--- src/rtl/phoenix_input_buffer.sv ---
// Phoenix router per-port input buffer.
// Circular FIFO with credit-based flow control. A header at the FIFO head
// raises a routing request (h/ack_h). Once granted, the header, size and
// payload flits stream out to the crossbar while sender is held high.
module phoenix_input_buffer #(
  parameter int TAM_FLIT   = 16,
  parameter int TAM_BUFFER = 16
) (
  input  logic                clock,
  input  logic                reset,
  input  logic                rx,
  input  logic [TAM_FLIT-1:0] data_in,
  output logic                credit_o,
  output logic                h,
  input  logic                ack_h,
  output logic                data_av,
  output logic [TAM_FLIT-1:0] data,
  input  logic                data_ack,
  output logic                sender
);

  localparam int AW = $clog2(TAM_BUFFER);
  localparam logic [AW:0] FULL_COUNT = (AW+1)'(TAM_BUFFER);
  localparam logic [AW:0] ONE_COUNT  = (AW+1)'(1);
  localparam logic [AW-1:0] ONE_PTR  = AW'(1);
  localparam logic [TAM_FLIT-1:0] ONE_FLIT = TAM_FLIT'(1);

  typedef enum logic [1:0] {IDLE = 2'd0, REQ = 2'd1, SEND = 2'd2} state_t;
  typedef enum logic [1:0] {HDR = 2'd0, SIZE = 2'd1, PAY = 2'd2} phase_t;

  logic [TAM_FLIT-1:0] mem [TAM_BUFFER];
  logic [AW-1:0]       first;
  logic [AW-1:0]       last;
  logic [AW:0]         count;
  logic [TAM_FLIT-1:0] remaining;
  state_t              state;
  phase_t              phase;
  logic                push;
  logic                pop;

  // Flow control and head-of-FIFO outputs are pure decodes of stored state.
  assign credit_o = (count != FULL_COUNT);
  assign data_av  = (state == SEND) && (count != '0);
  assign data     = mem[first];
  assign push     = rx & credit_o;
  assign pop      = data_av & data_ack;

  // Storage array: written on accepted flits only, never cleared by reset.
  always_ff @(posedge clock) begin
    if (push) begin
      mem[last] <= data_in;
    end
  end

  // Pointers and occupancy; pointers wrap naturally at the buffer depth.
  always_ff @(posedge clock) begin
    if (!reset) begin
      first <= '0;
      last  <= '0;
      count <= '0;
    end else begin
      if (push) begin
        last <= last + ONE_PTR;
      end else begin
        last <= last;
      end
      if (pop) begin
        first <= first + ONE_PTR;
      end else begin
        first <= first;
      end
      case ({push, pop})
        2'b10:   count <= count + ONE_COUNT;
        2'b01:   count <= count - ONE_COUNT;
        default: count <= count;
      endcase
    end
  end

  // Packet FSM: request routing, then track header/size/payload until the last pop.
  always_ff @(posedge clock) begin
    if (!reset) begin
      state     <= IDLE;
      phase     <= HDR;
      remaining <= '0;
      h         <= 1'b0;
      sender    <= 1'b0;
    end else begin
      case (state)
        IDLE: begin
          if (count != '0) begin
            state <= REQ;
            h     <= 1'b1;
          end
        end
        REQ: begin
          if (ack_h) begin
            state  <= SEND;
            h      <= 1'b0;
            sender <= 1'b1;
            phase  <= HDR;
          end
        end
        SEND: begin
          if (pop) begin
            case (phase)
              HDR: begin
                phase <= SIZE;
              end
              SIZE: begin
                remaining <= data;
                phase     <= PAY;
                if (data == '0) begin
                  sender <= 1'b0;
                  state  <= IDLE;
                end
              end
              PAY: begin
                remaining <= remaining - ONE_FLIT;
                if (remaining == ONE_FLIT) begin
                  sender <= 1'b0;
                  state  <= IDLE;
                end
              end
              default: begin
                phase <= HDR;
              end
            endcase
          end
        end
        default: begin
          state  <= IDLE;
          h      <= 1'b0;
          sender <= 1'b0;
        end
      endcase
    end
  end

endmodule
--- config.mk ---
export PLATFORM = asap7
export DESIGN_NAME = phoenix_input_buffer
export DESIGN_NICKNAME = d
export VERILOG_FILES = /design/src/rtl/phoenix_input_buffer.sv
export SDC_FILE = /design/constraint.sdc
export NUM_CORES = 1
export LEC_CHECK = 0
export ABC_AREA = 1
export ABC_CLOCK_PERIOD_IN_PS = 320
export BUFFER_PORTS_ARGS = -buffer_cell BUFx4_ASAP7_75t_R
export CAP_MARGIN = 20
export CORE_MARGIN = 1.5
export CORE_UTILIZATION = 50
export CORNER = TC
export CTS_CLUSTER_DIAMETER = 50
export DETAILED_ROUTE_END_ITERATION = 8
export PLACE_DENSITY = 0.7
export SETUP_SLACK_MARGIN = 2.0
export SYNTH_ARGS = -nofsm -noshare
export SYNTH_HDL_FRONTEND = slang
export SYNTH_SLANG_ARGS = --single-unit
export TNS_END_PERCENT = 10
--- constraint.sdc ---
# times in ps, capacitances in fF
create_clock -name clock -period 320 [get_ports clock]
set_clock_uncertainty 20 [all_clocks]
set_input_delay 48 -clock clock [delete_from_list [all_inputs] [get_ports clock]]
set_output_delay 48 -clock clock [all_outputs]
set_load 5 [all_outputs]
# Word level (Yosys, flattened, before mapping)
# Memories as Yosys holds them, arrays and structs flattened. A register that Yosys moved wholly into a read port is not among the register bits.
# Cells that the tools add are included.
[totals] elab_cells=72 mem_bits_rw=256 register_bits=35 in_bits=21 n_memories=1
[classes] eq_ne=15 addsub=5 reduce_logical=13 muxes=26 bitwise_logic=4
[mem_list] name="mem" words=16 word_bits=16 rd=1 rd_ports_with_merged_regs=1 wr=1 line="31" rtl="logic [TAM_FLIT-1:0] mem [TAM_BUFFER];"
[ops] operator="$pmux 16 s2" n=1
[ops] operator="$eq 16x1->1 const B" n=1
[ops] operator="$logic_not 16->1" n=1
[ops] operator="$sub 16x1->16 const B" n=1
[ops] operator="$mux 2" n=7
[ops] operator="$pmux 2 s3" n=2
[ops] operator="$reduce_and 6->1" n=2
[ops] operator="$pmux 5 s2" n=1
[ops] operator="$add 4x1->4 const B" n=2
[ops] operator="$mux 1" n=8
[ops] operator="$mux 4" n=2
[ops] operator="$ne 2x2->1 const B" n=4
[ops] operator="$pmux 2 s2" n=2
[ops] operator="$eq 2x1->1 const B" n=3
[ops] operator="$eq 2x2->1 const B" n=3
[ops] operator="$ne 3x3->1 const B" n=2
[ops] operator="$pmux 1 s3" n=2
[ops] operator="$reduce_and 3->1" n=2
[ops] operator="$reduce_bool 2->1" n=3
[ops] operator="$add 5x1->5 const B" n=1
[ops] operator="$ne 5x5->1 const B" n=1
[ops] operator="$reduce_bool 5->1" n=1
[ops] operator="$sub 5x1->5 const B" n=1
[ops] operator="$logic_not 2->1" n=2
[ops] operator="6 further kinds" n=8

# Logic depth before layout (Yosys ltp)
# Gate-level depths: netlist (run 1).
[logic_depth] depth_word=5 ltp_mapped=15 mapped_depth_nobuf=12

# Worst setup path after synthesis (run 1)
# Ideal clock, no wire load.
[synth_path] path_type="register to register" startpoint="register count[3]" endpoint="register count[4]" n_path_buf=0 stages_incl_launch_ff=10 period_less_slack_ps=369.9 setup_slack_ps=-49.9 arrival_time_ps=331.4 cell_sequence="DFFHQNx1 AND4x2 NAND2x1 AND3x1 AND2x2 FAx1 OR3x1 AOI21x1 AND3x1 OA21x2"
[synth_via] elab_chain_cells=5
[synth_lines] item="start, declared" line="34" rtl="logic [AW:0] count;"
[synth_lines] item="start signal, assigned" line="73" rtl="2'b10: count <= count + ONE_COUNT;"
[synth_lines] item="start signal, assigned" line="74" rtl="2'b01: count <= count - ONE_COUNT;"
[synth_lines] item="start signal, assigned" line="75" rtl="default: count <= count;"
[synth_lines] item="$reduce_bool 5->1" line="43" rtl="assign data_av = (state == SEND) && (count != '0);"
[synth_lines] item="$logic_and 1x1->1" line="43"
[synth_lines] item="$and 1x1->1" line="46" rtl="assign pop = data_av & data_ack;"
[synth_lines] item="$eq 2x1->1 or $eq 2x2->1 (tied branches)" line="72" rtl="case ({push, pop})"
[synth_lines] item="$pmux 5 s2 or $reduce_bool 2->1 (tied branches)"
# Several ways; a longest one is shown, not always the timed one.
# A chain may end at the register's enable or synchronous reset.

==> results of run 1 <==
power breakdown:
group	total [mW]	internal (mW)	switching (mW)
registers	1.30	1.24	0.0625
clock network	0.876	0.486	0.391
logic	0.496	0.254	0.242
total	2.67	1.98	0.695
cell type report:
type | count | area (µm²) | share of cell area (%)
clock inverter | 1 | 0.0729 | 0.0288
multi-input combinational | 1167 | 118 | 46.6
inverter | 106 | 4.84 | 1.91
clock buffer | 62 | 8.59 | 3.40
timing repair buffer | 269 | 30.8 | 12.2
timing repair inverter | 1 | 0.102 | 0.0404
tap | 154 | 4.49 | 1.78
sequential | 295 | 86.1 | 34.0
timing repair:
| action | CTS | global route |
|---|---|---|
| hold buffers | 47 | 0 |
| pin swaps | 12 | 46 |
| setup buffers | 3 | 26 |
| endpoints found under the hold margin | 249 | 0 |
| resized for setup | 16 | 75 |
| setup endpoints to repair | 202 | 271 |
| cloned | 0 | 8 |
Yosys cell counts:
library cell  number
AOI221x1           2
AND4x1             1
XOR2x2             5
AO21x1            86
NOR2x1           110
AOI22x1            1
AOI21x1          200
NAND2x1          345
OA21x2           240
OA211x2            7
BUFx6f             8
NAND3x1           10
OR2x2              3
INVx4              1
AND3x1            24
INVx1            101
AND4x2             1
BUFx2             69
INVx2              4
DFFHQNx1         295
NOR2x2             1
OAI21x1           72
NAND2x2           23
BUFx4f             3
OR3x1             11
OAI22x1            3
BUFx12f            4
BUFx3             37
OR4x1              1
AND2x2            18
BUFx4              2
FAx1               1
BUFx5              1
AND3x2             1
OR5x1              1
final timing paths:
path	depth (start not counted)	from	slack, ps	end
worst max register to register	16	register	-89	sender
worst max-delay path	10	register	-141	data[7]
worst min register to register	2	mem[3][6]	45	mem[3][6]
worst min-delay path	5	data_in[15]	6	mem[9][15]
per-stage QoR:
step | utilization (%) | total power [mW] | TNS [ps] | cells
after CTS | 56.6 | 2.65 | -3076 | 2021
after detailed placement | 53.7 | 1.78 | -1593 | 1908
final | 58.2 | 2.67 | -5131 | 2055
after floorplan | - | 1.68 | -5440 | 1692
after global placement | 53.7 | 1.78 | -1494 | 1908
after global routing | 58.2 | 2.74 | -7349 | 2055
worst max-delay path, delay by kind of cell, from the launching register on:
family,cells,cell delay [ps]
AO/OA/AOI/OAI,2,38
buffers and inverters,6,129
flip-flops,1,79
AND/OR/NAND/NOR,2,34
metal layers:
layer / GRT usage (%) / wire (µm) / up-vias
M1: - / - / 5917
M3: 20.5 / 2380 / 740
M4: 1.67 / 435 / 88
M2: 25.2 / 1970 / 8636
M5: 2.10 / 121 / 0
M7: 0 / 0 / -
M6: 0 / 0 / 0
kinds of logic (layout without fill, tap and decap cells):
| family | Yosys count | after routing | share of synthesized area, % |
|---|---|---|---|
| DFF | 295 | 295 | 39.3 |
| AOI/OAI and AO/OA | 611 | 611 | 30.0 |
| and+or+nand+nor | 550 | 550 | 23.0 |
| buffers and inverters | 230 | 439 | 7.26 |
| xor gates and xnor gates | 5 | 5 | 0.366 |
| adders and majority gates | 1 | 1 | 0.0933 |
registers in the layout, summed over array words and instances (netlist names), named ones only:
register / cells
last: 4
mem: 256
count: 5
remaining: 16
sender: 1
first: 4
state: 2
h: 1
phase: 2
==> flow_metrics.py, run 1 <==
metrics = {
    "global_routing": {
        "grt_max_degree": 31,
        "track_usage_pct": 10.2,
        "grt_pass1_vias": 13645,
        "grt_overflow": 0,
        "grt_pass1_wl_um": 7390,
    },
    "finish": {
        "final_cell_mix": "NAND2x1, DFFHQNx1, OA21x2, AOI21x1, NOR2x1",
        "layout_commonest_cell": "NAND2x1",
        "antenna_cells": 0,
        "finalNetCount": 1899,
        "drive_gt1_share_pct": 34.6,
        "area_growth_pct": 15.6,
        "design_area_um2": 253,
        "nFillCells": 2167,
    },
    "placed_design": {
        "dpl.hpwl_um": 3280,
        "dp_slack_ps": -47.4,
        "dpl_cell_area_um2": 233,
        "place_congestion": 0.575,
        "port_buffers": 40,
    },
    "synthesis": {
        "synth_area_um2": 219,
        "synth.distinct_cells": 35,
        "yosysTopAreaCell": "DFFHQNx1",
        "synthTopCellsByArea": "DFFHQNx1, NAND2x1, OA21x2",
        "synth_cells": 1692,
        "ys_warn_count": 1,
        "synth_top_area_share_pct": 39.3,
        "syn_nets": 1714,
        "yosysSeqAreaShare_pct": 39.3,
        "avgSynthCellArea_um2": 0.129,
        "ys_seq_elements": 295,
    },
    "status": {
        "outcome": "finished, violations left",
        "failed_checks": "setup timing",
    },
    "power": {
        "power_density_nw_per_um2": 10600,
        "leakagePower_nw": 283,
        "peakVddDrop_v": 0.00634,
    },
    "worst_setup_path": {
        "crit_path_end_kind": "output port",
        "cp.arrival_ps": 393,
        "worstPathRequired_ps": 252,
        "crit_slowest_cell": "DFFHQNx3",
        "critPathKind": "register to output port",
        "crit_fanout": 8,
        "cpPeakStageDelay_ps": 79,
        "startpoint_type": "register",
        "crit_chain": "BUFx6f > BUFx12f > BUFx12f > BUFx12f > AO21x1 > OAI21x1 > NAND2x1 > NAND2x2 > BUFx6f > BUFx6f",
    },
    "die": {
        "die_area_um2": 572,
        "die_y_um": 23.9,
        "die-width_um": 23.9,
        "start_util_pct": 50.4,
        "pin_count": 41,
        "core_area_um2": 434,
        "rows": 77,
    },
    "clocking": {
        "clockRootBuffer": "BUFx4",
        "numCtsBuffers": 37,
        "cts_tree": "done",
        "clockBufferDepth": 3,
        "cts_sinks": 295,
        "clkSlewWorstSetupHoldPaths_ps": 15,
        "cts_max_level": 2,
        "clock_latency_ps": 98,
    },
    "timing": {
        "grt_setup_unrepaired": "true",
        "timing.hold.ws_ps": 6.27,
        "period_minus_slack_ps": 461,
        "max_slew_margin_pct": 68.8,
        "finalCritPeriodShare_pct": 144,
        "worst_pin_slew_ps": 99.8,
        "worst_slack_ps": -141,
        "drv_slew": 0,
        "setup_viol": 277,
        "max_freq_mhz": 2170,
        "hold_viol": 0,
    },
    "detailed_routing": {
        "via_count": 15381,
        "route.detailed.drc": 0,
        "vias_per_cell": 7.48,
        "wl_per_cell_um": 2.39,
        "postRouteWirelength_um": 4910,
        "ant_nets": 0,
        "detail_route.first_pass.iterations": 4,
        "drt_iter0_markers": 157,
    },
    "run": {
        "maxCapViolCount": 0,
    },
    "worst_hold_path": {
        "hold_path_class": "input pin to register",
    },
}
(Power assumes the default switching activity.)
==> run 2, diff against run 1 <==
CORE_ASPECT_RATIO = 0.8   (was not set)
==> run 2 against run 1 <==
- critical path type unchanged
- highest routed layer unchanged
- count of clock-buffer cells in the layout decreased by 34
- largest power group unchanged
- clock power shrank 9.5%
- global-route usage up 0.57 points
- the flow still finishes with violations (setup timing)
==> flow_metrics.py, run 2 (synthesis results as in run 1) <==
metrics = {
    "worst_setup_path": {
        "r2r-end": "state[1]",
        "cp-endpoint": "data[15]",
        "worstPathRequired_ps": 252,
        "critPathKind": "register to output port",
        "ff2ff_setup_slack_ps": -72,
        "startpoint_type": "register",
        "crit_fanout": 9,
        "ff2ff_path_depth": 17,
        "cp.arrival_ps": 367,
        "crit_path_end_kind": "output port",
    },
    "finish": {
        "utilization_pct": 60.1,
        "top_regs": "mem: 256 flops, remaining: 16 flops, count: 5 flops",
        "layout_commonest_cell": "NAND2x1",
        "regMostFlops": "mem",
        "area_growth_pct": 17.6,
        "nFillCells": 2074,
        "final_cell_mix": "NAND2x1, DFFHQNx1, OA21x2, AOI21x1, NOR2x1",
        "finalNetCount": 1892,
        "largest_reg_flops": 256,
        "design_area_um2": 257,
        "antenna_cells": 0,
        "drive_gt1_share_pct": 33.9,
    },
    "clocking": {
        "clock_latency_ps": 89,
        "cts_max_level": 1,
        "numCtsBuffers": 17,
        "clockRootBuffer": "BUFx8",
        "cts_tree": "done",
        "cts_sinks": 295,
        "clkSlewWorstSetupHoldPaths_ps": 17,
        "clockBufferDepth": 3,
    },
    "die": {
        "core_area_um2": 428,
        "rows": 68,
        "die_y_um": 21.7,
        "pin_count": 41,
        "start_util_pct": 51.1,
        "die-width_um": 26.4,
        "die_area_um2": 573,
    },
    "timing": {
        "hold_viol": 0,
        "drv_slew": 0,
        "setup_viol": 290,
        "worst_pin_slew_ps": 108,
        "worst_slack_ps": -115,
        "finalCritPeriodShare_pct": 136,
        "max_slew_margin_pct": 66.3,
        "setup_tns_ps": -7489,
        "grt_setup_unrepaired": "true",
        "max_freq_mhz": 2300,
        "period_minus_slack_ps": 435,
    },
    "detailed_routing": {
        "wl_per_cell_um": 2.61,
        "via_count": 15581,
        "vias_per_cell": 7.73,
        "ant_nets": 0,
        "postRouteWirelength_um": 5260,
        "route.detailed.drc": 0,
        "drt_iter0_markers": 229,
        "detail_route.first_pass.iterations": 4,
    },
    "global_routing": {
        "grt_pass1_wl_um": 7850,
        "track_usage_pct": 10.7,
        "grt_max_degree": 38,
        "grt_overflow": 0,
        "grt_pass1_vias": 13606,
    },
    "power": {
        "power.total_mw": 2.62,
        "peakVddDrop_v": 0.00394,
        "p_int_mw": 1.92,
        "p_sw_mw": 0.702,
        "p_seq_share_pct": 49.5,
        "p_clk_share_pct": 30.2,
        "swShare_pct": 26.8,
        "leakagePower_nw": 302,
        "power_density_nw_per_um2": 10200,
        "comb_power_share_pct": 20.3,
    },
    "run": {
        "maxCapViolCount": 0,
    },
    "placed_design": {
        "place_congestion": 0.570,
        "port_buffers": 40,
        "dpl.hpwl_um": 3350,
        "dpl_cell_area_um2": 233,
    },
    "worst_hold_path": {
        "hold_path_class": "input pin to register",
        "hold_depth": 3,
    },
    "status": {
        "outcome": "finished, violations left",
        "failed_checks": "setup timing",
    },
}
==> run 2: cell count changes in the layout (fill, tap and decap cells not counted), sizes merged <==
cell,change
BUF,-21
==> run 2: layout make-up <==
cell class | instances | area (µm²) | area share [%]
multi-input cells | 1167 | 118 | 45.9
clock buffers | 28 | 6.36 | 2.47
flip-flops and latches | 295 | 86.1 | 33.5
inverters | 106 | 4.97 | 1.93
well taps | 136 | 3.97 | 1.54
clock inverters | 1 | 0.146 | 0.0567
repair inverters | 1 | 0.0875 | 0.0340
repair buffers | 282 | 37.7 | 14.6
==> run 2: power by group through the flow <==
| stage | Clock [mW] | Sequential [mW] | Combinational, mW |
|---|---|---|---|
| 6_report | 0.793 | 1.30 | 0.531 |
| 3_5_place_dp | 0 | 1.33 | 0.454 |
| 4_1_cts | 0.793 | 1.30 | 0.514 |
| 2_1_floorplan | 0 | 1.33 | 0.357 |
| 3_3_place_gp | 0 | 1.33 | 0.452 |
| 5_1_grt | 0.824 | 1.30 | 0.554 |
==> run 2: worst min path at each step <==
| stage | startpoint | to | slack (ps) |
|---|---|---|---|
| 6_report | data_in[5] | mem[1][5] | 2 |
| 5_1_grt | data_in[14] | mem[4][14] | -0.5 |
| 4_1_cts | data_in[5] | mem[1][5] | 0.05 |
| 3_5_place_dp | mem[3][5] | mem[3][5] | 44 |
| 3_3_place_gp | mem[3][5] | mem[3][5] | 44 |
| 2_1_floorplan | data_in[10] | mem[0][10] | 39 |
==> run 2: stage by stage <==
| step | hold slack [ps] | cells | setup WS, ps |
|---|---|---|---|
| 2_1_floorplan | 38.8 | 1692 | -43.9 |
| 3_3_place_gp | 44.5 | 1888 | -51.5 |
| 3_5_place_dp | 44.5 | 1888 | -52.6 |
| 4_1_cts | 0.0474 | 2001 | -113 |
| 5_1_grt | -0.477 | 2016 | -126 |
| 6_report | 1.87 | 2016 | -115 |
==> run 2: critical path, stage by stage (launching register included) <==
cell and delay (ps):
DFFHQNx3 77, BUFx12f 30, INVx13 15, BUFx4f 28, AOI21x1 14, AOI21x1 16, AOI21x1 12, NAND2x1 24
NAND2x2 15, BUFx3 22, BUFx6f 19
==> run 2: repair_timing <==
item                                    4_1_cts  5_1_grt
gates resized for setup                     130       40
hold buffers                                 33        1
pin swaps                                    71       50
setup buffers                                36       10
endpoints found under the hold margin       234        2
endpoints found under the setup margin      261      296
cloned                                       15        6
==> run 2: metal layers <==
| metal | vias up | GRT usage [%] | wire [µm] |
|---|---|---|---|
| M6 | 0 | 0 | 0 |
| M7 | - | 0 | 0 |
| M1 | 5889 | - | - |
| M4 | 84 | 2.16 | 608 |
| M2 | 8702 | 28.2 | 2130 |
| M3 | 906 | 20.7 | 2450 |
| M5 | 0 | 1.06 | 72 |
==> run 3, diff against run 2 <==
GPL_TIMING_DRIVEN = 0   (was not set)
==> run 3 against run 2 <==
- largest cell class unchanged
- cell area decreased by 2.0%
- count of clock-buffer cells in the layout shrank 2
- clock power grew 2%
- the run still ends with setup timing unresolved
- worst hold slack better by 3.2 ps
- first-iteration DRC count is 14% higher
- sequential cell count stayed put
- power about the same
- critical path depth grew 1
- final cell count down 0.45%
- highest routed layer is now M6
==> flow_metrics.py, run 3 (synthesis results as in run 1) <==
metrics = {
    "power": {
        "power_density_nw_per_um2": 10400,
        "p_sw_mw": 0.715,
        "power.total_mw": 2.62,
        "p_clk_share_pct": 30.9,
        "comb_power_share_pct": 19.7,
        "p_seq_share_pct": 49.4,
        "peakVddDrop_v": 0.00413,
        "swShare_pct": 27.2,
        "p_int_mw": 1.91,
        "leakagePower_nw": 284,
    },
    "clocking": {
        "cts_tree": "done",
        "cts_sinks": 295,
        "clockRootBuffer": "BUFx8",
        "clock_latency_ps": 88,
        "numCtsBuffers": 17,
        "cts_max_level": 1,
        "clockBufferDepth": 3,
        "clkSlewWorstSetupHoldPaths_ps": 17,
    },
    "timing": {
        "grt_setup_unrepaired": "true",
        "worst_pin_slew_ps": 110,
        "finalCritPeriodShare_pct": 135,
        "period_minus_slack_ps": 431,
        "setup_viol": 220,
        "max_freq_mhz": 2320,
        "timing.hold.ws_ps": 5.10,
        "drv_slew": 0,
        "worst_slack_ps": -111,
        "max_slew_margin_pct": 65.7,
        "hold_viol": 0,
    },
    "finish": {
        "finalNetCount": 1883,
        "regMostFlops": "mem",
        "layout_commonest_cell": "NAND2x1",
        "area_growth_pct": 15.2,
        "utilization_pct": 58.9,
        "drive_gt1_share_pct": 33.7,
        "final_cell_mix": "NAND2x1, DFFHQNx1, OA21x2, AOI21x1, NOR2x1",
        "antenna_cells": 0,
        "top_regs": "mem: 256 flops, remaining: 16 flops, count: 5 flops",
        "largest_reg_flops": 256,
        "final_cells": 2007,
    },
    "global_routing": {
        "grt_pass1_vias": 13792,
        "track_usage_pct": 13.1,
        "grt_max_degree": 25,
        "grt_overflow": 0,
        "grt_pass1_wl_um": 9040,
    },
    "worst_setup_path": {
        "ff2ff_setup_slack_ps": -92,
        "crit_path_end_kind": "output port",
        "crit_chain": "BUFx6f > INVx4 > BUFx12f > BUFx12f > BUFx12f > AOI21x1 > AOI21x1 > AOI21x1 > NAND2x1 > NAND2x2 > BUFx6f",
        "critPathKind": "register to output port",
        "cpPeakStageDelay_ps": 60,
        "crit_fanout": 6,
        "r2r-end": "sender",
        "worstPathRequired_ps": 252,
        "ff2ff_path_depth": 18,
        "startpoint_type": "register",
        "cp.arrival_ps": 363,
        "crit_slowest_cell": "DFFHQNx1",
    },
    "detailed_routing": {
        "drt_iter0_markers": 260,
        "ant_nets": 0,
        "wl_per_cell_um": 3.20,
        "route.detailed.drc": 0,
        "detail_route.first_pass.iterations": 4,
        "vias_per_cell": 8.22,
        "postRouteWirelength_um": 6420,
        "via_count": 16493,
    },
    "die": {
        "rows": 68,
        "core_area_um2": 428,
        "pin_count": 41,
        "die_area_um2": 573,
        "die-width_um": 26.4,
        "start_util_pct": 51.1,
        "die_y_um": 21.7,
    },
    "worst_hold_path": {
        "hold_start": "reset",
        "hold_path_class": "input pin to register",
        "hold_depth": 3,
    },
    "status": {
        "outcome": "finished, violations left",
        "failed_checks": "setup timing",
    },
    "placed_design": {
        "place_congestion": 0.615,
        "dp.cells": 1868,
        "port_buffers": 40,
        "dpl.hpwl_um": 4400,
    },
    "run": {
        "maxCapViolCount": 0,
    },
}
run 3: cell types whose count changed in the layout (fill, tap and decap cells not counted), moves of 3 or more:
cell,before,now
BUFx6f,94,90
NOR2x1,104,108
NOR2x2,7,3
BUFx12f,29,19
DFFHQNx1,292,295
INVx3,0,3
NAND2x2,32,39
BUFx16f,19,14
BUFx3,82,66
BUFx2,41,66
BUFx4f,10,15
NAND2x1,336,329
INVx1,100,97
run 3: area by class of cell:
| class | count | area, µm² |
|---|---|---|
| buffer | 123 | 16.4 |
| clock buffer | 26 | 6.39 |
| clock inverter | 3 | 0.262 |
| fill | 2203 | 176 |
| inverter | 106 | 4.87 |
| multi-input combinational | 1167 | 118 |
| sequential | 295 | 86.0 |
| tap | 136 | 3.97 |
| timing repair buffer | 151 | 16.0 |
run 3: worst max path at each step:
| stage | start | end | slack, ps | depth (start not counted) |
|---|---|---|---|---|
| 2_1_floorplan | count[3] | count[4] | -44 | 10 |
| 3_3_place_gp | register | state[1] | -68 | 14 |
| 3_5_place_dp | count[3] | mem[14][5] | -72 | 9 |
| 4_1_cts | register | data[8] | -111 | 11 |
| 5_1_grt | register | data[10] | -122 | 11 |
| 6_report | register | data[4] | -111 | 11 |
run 3: worst max-delay path: cells and delay by family (launching register included):
| kind | cells | cell delay, ps |
|---|---|---|
| AND/OR/NAND/NOR | 2 | 45 |
| buffers and inverters | 6 | 114 |
| AO/OA/AOI/OAI | 3 | 48 |
| flip-flops | 1 | 60 |
run 3: repair_timing:
item,4_1_cts,5_1_grt
endpoints found under the hold margin,57,0
cloned,8,2
resized for setup,196,60
hold buffers,37,0
setup buffers,45,22
pin swaps,75,68
endpoints found under the setup margin,299,296
run 3: stage by stage:
| stage | cell area [µm²] | TNS, ps | worst slack [ps] |
|---|---|---|---|
| after CTS | 248 | -3811 | -111 |
| after global placement | 228 | -12379 | -68.3 |
| after floorplan | 220 | -5440 | -43.9 |
| final | 252 | -5107 | -111 |
| after detailed placement | 228 | -13491 | -72.3 |
| after global routing | 252 | -7050 | -122 |
run 3: power groups by stage:
stage	clock [mW]	combinational, mW	sequential, mW
after detailed placement	0	0.439	1.33
after CTS	0.806	0.495	1.30
after global placement	0	0.434	1.33
final	0.810	0.517	1.30
after global routing	0.836	0.534	1.30
after floorplan	0	0.357	1.33
run 3: metal layers:
metal | vias up | wire (µm) | global-route usage, %
M1 | 5871 | - | -
M2 | 9194 | 2500 | 33.8
M3 | 1302 | 2800 | 23.8
M4 | 120 | 1010 | 4.99
M5 | 6 | 95 | 1.22
M6 | 0 | 4 | 0
M7 | - | 0 | 0
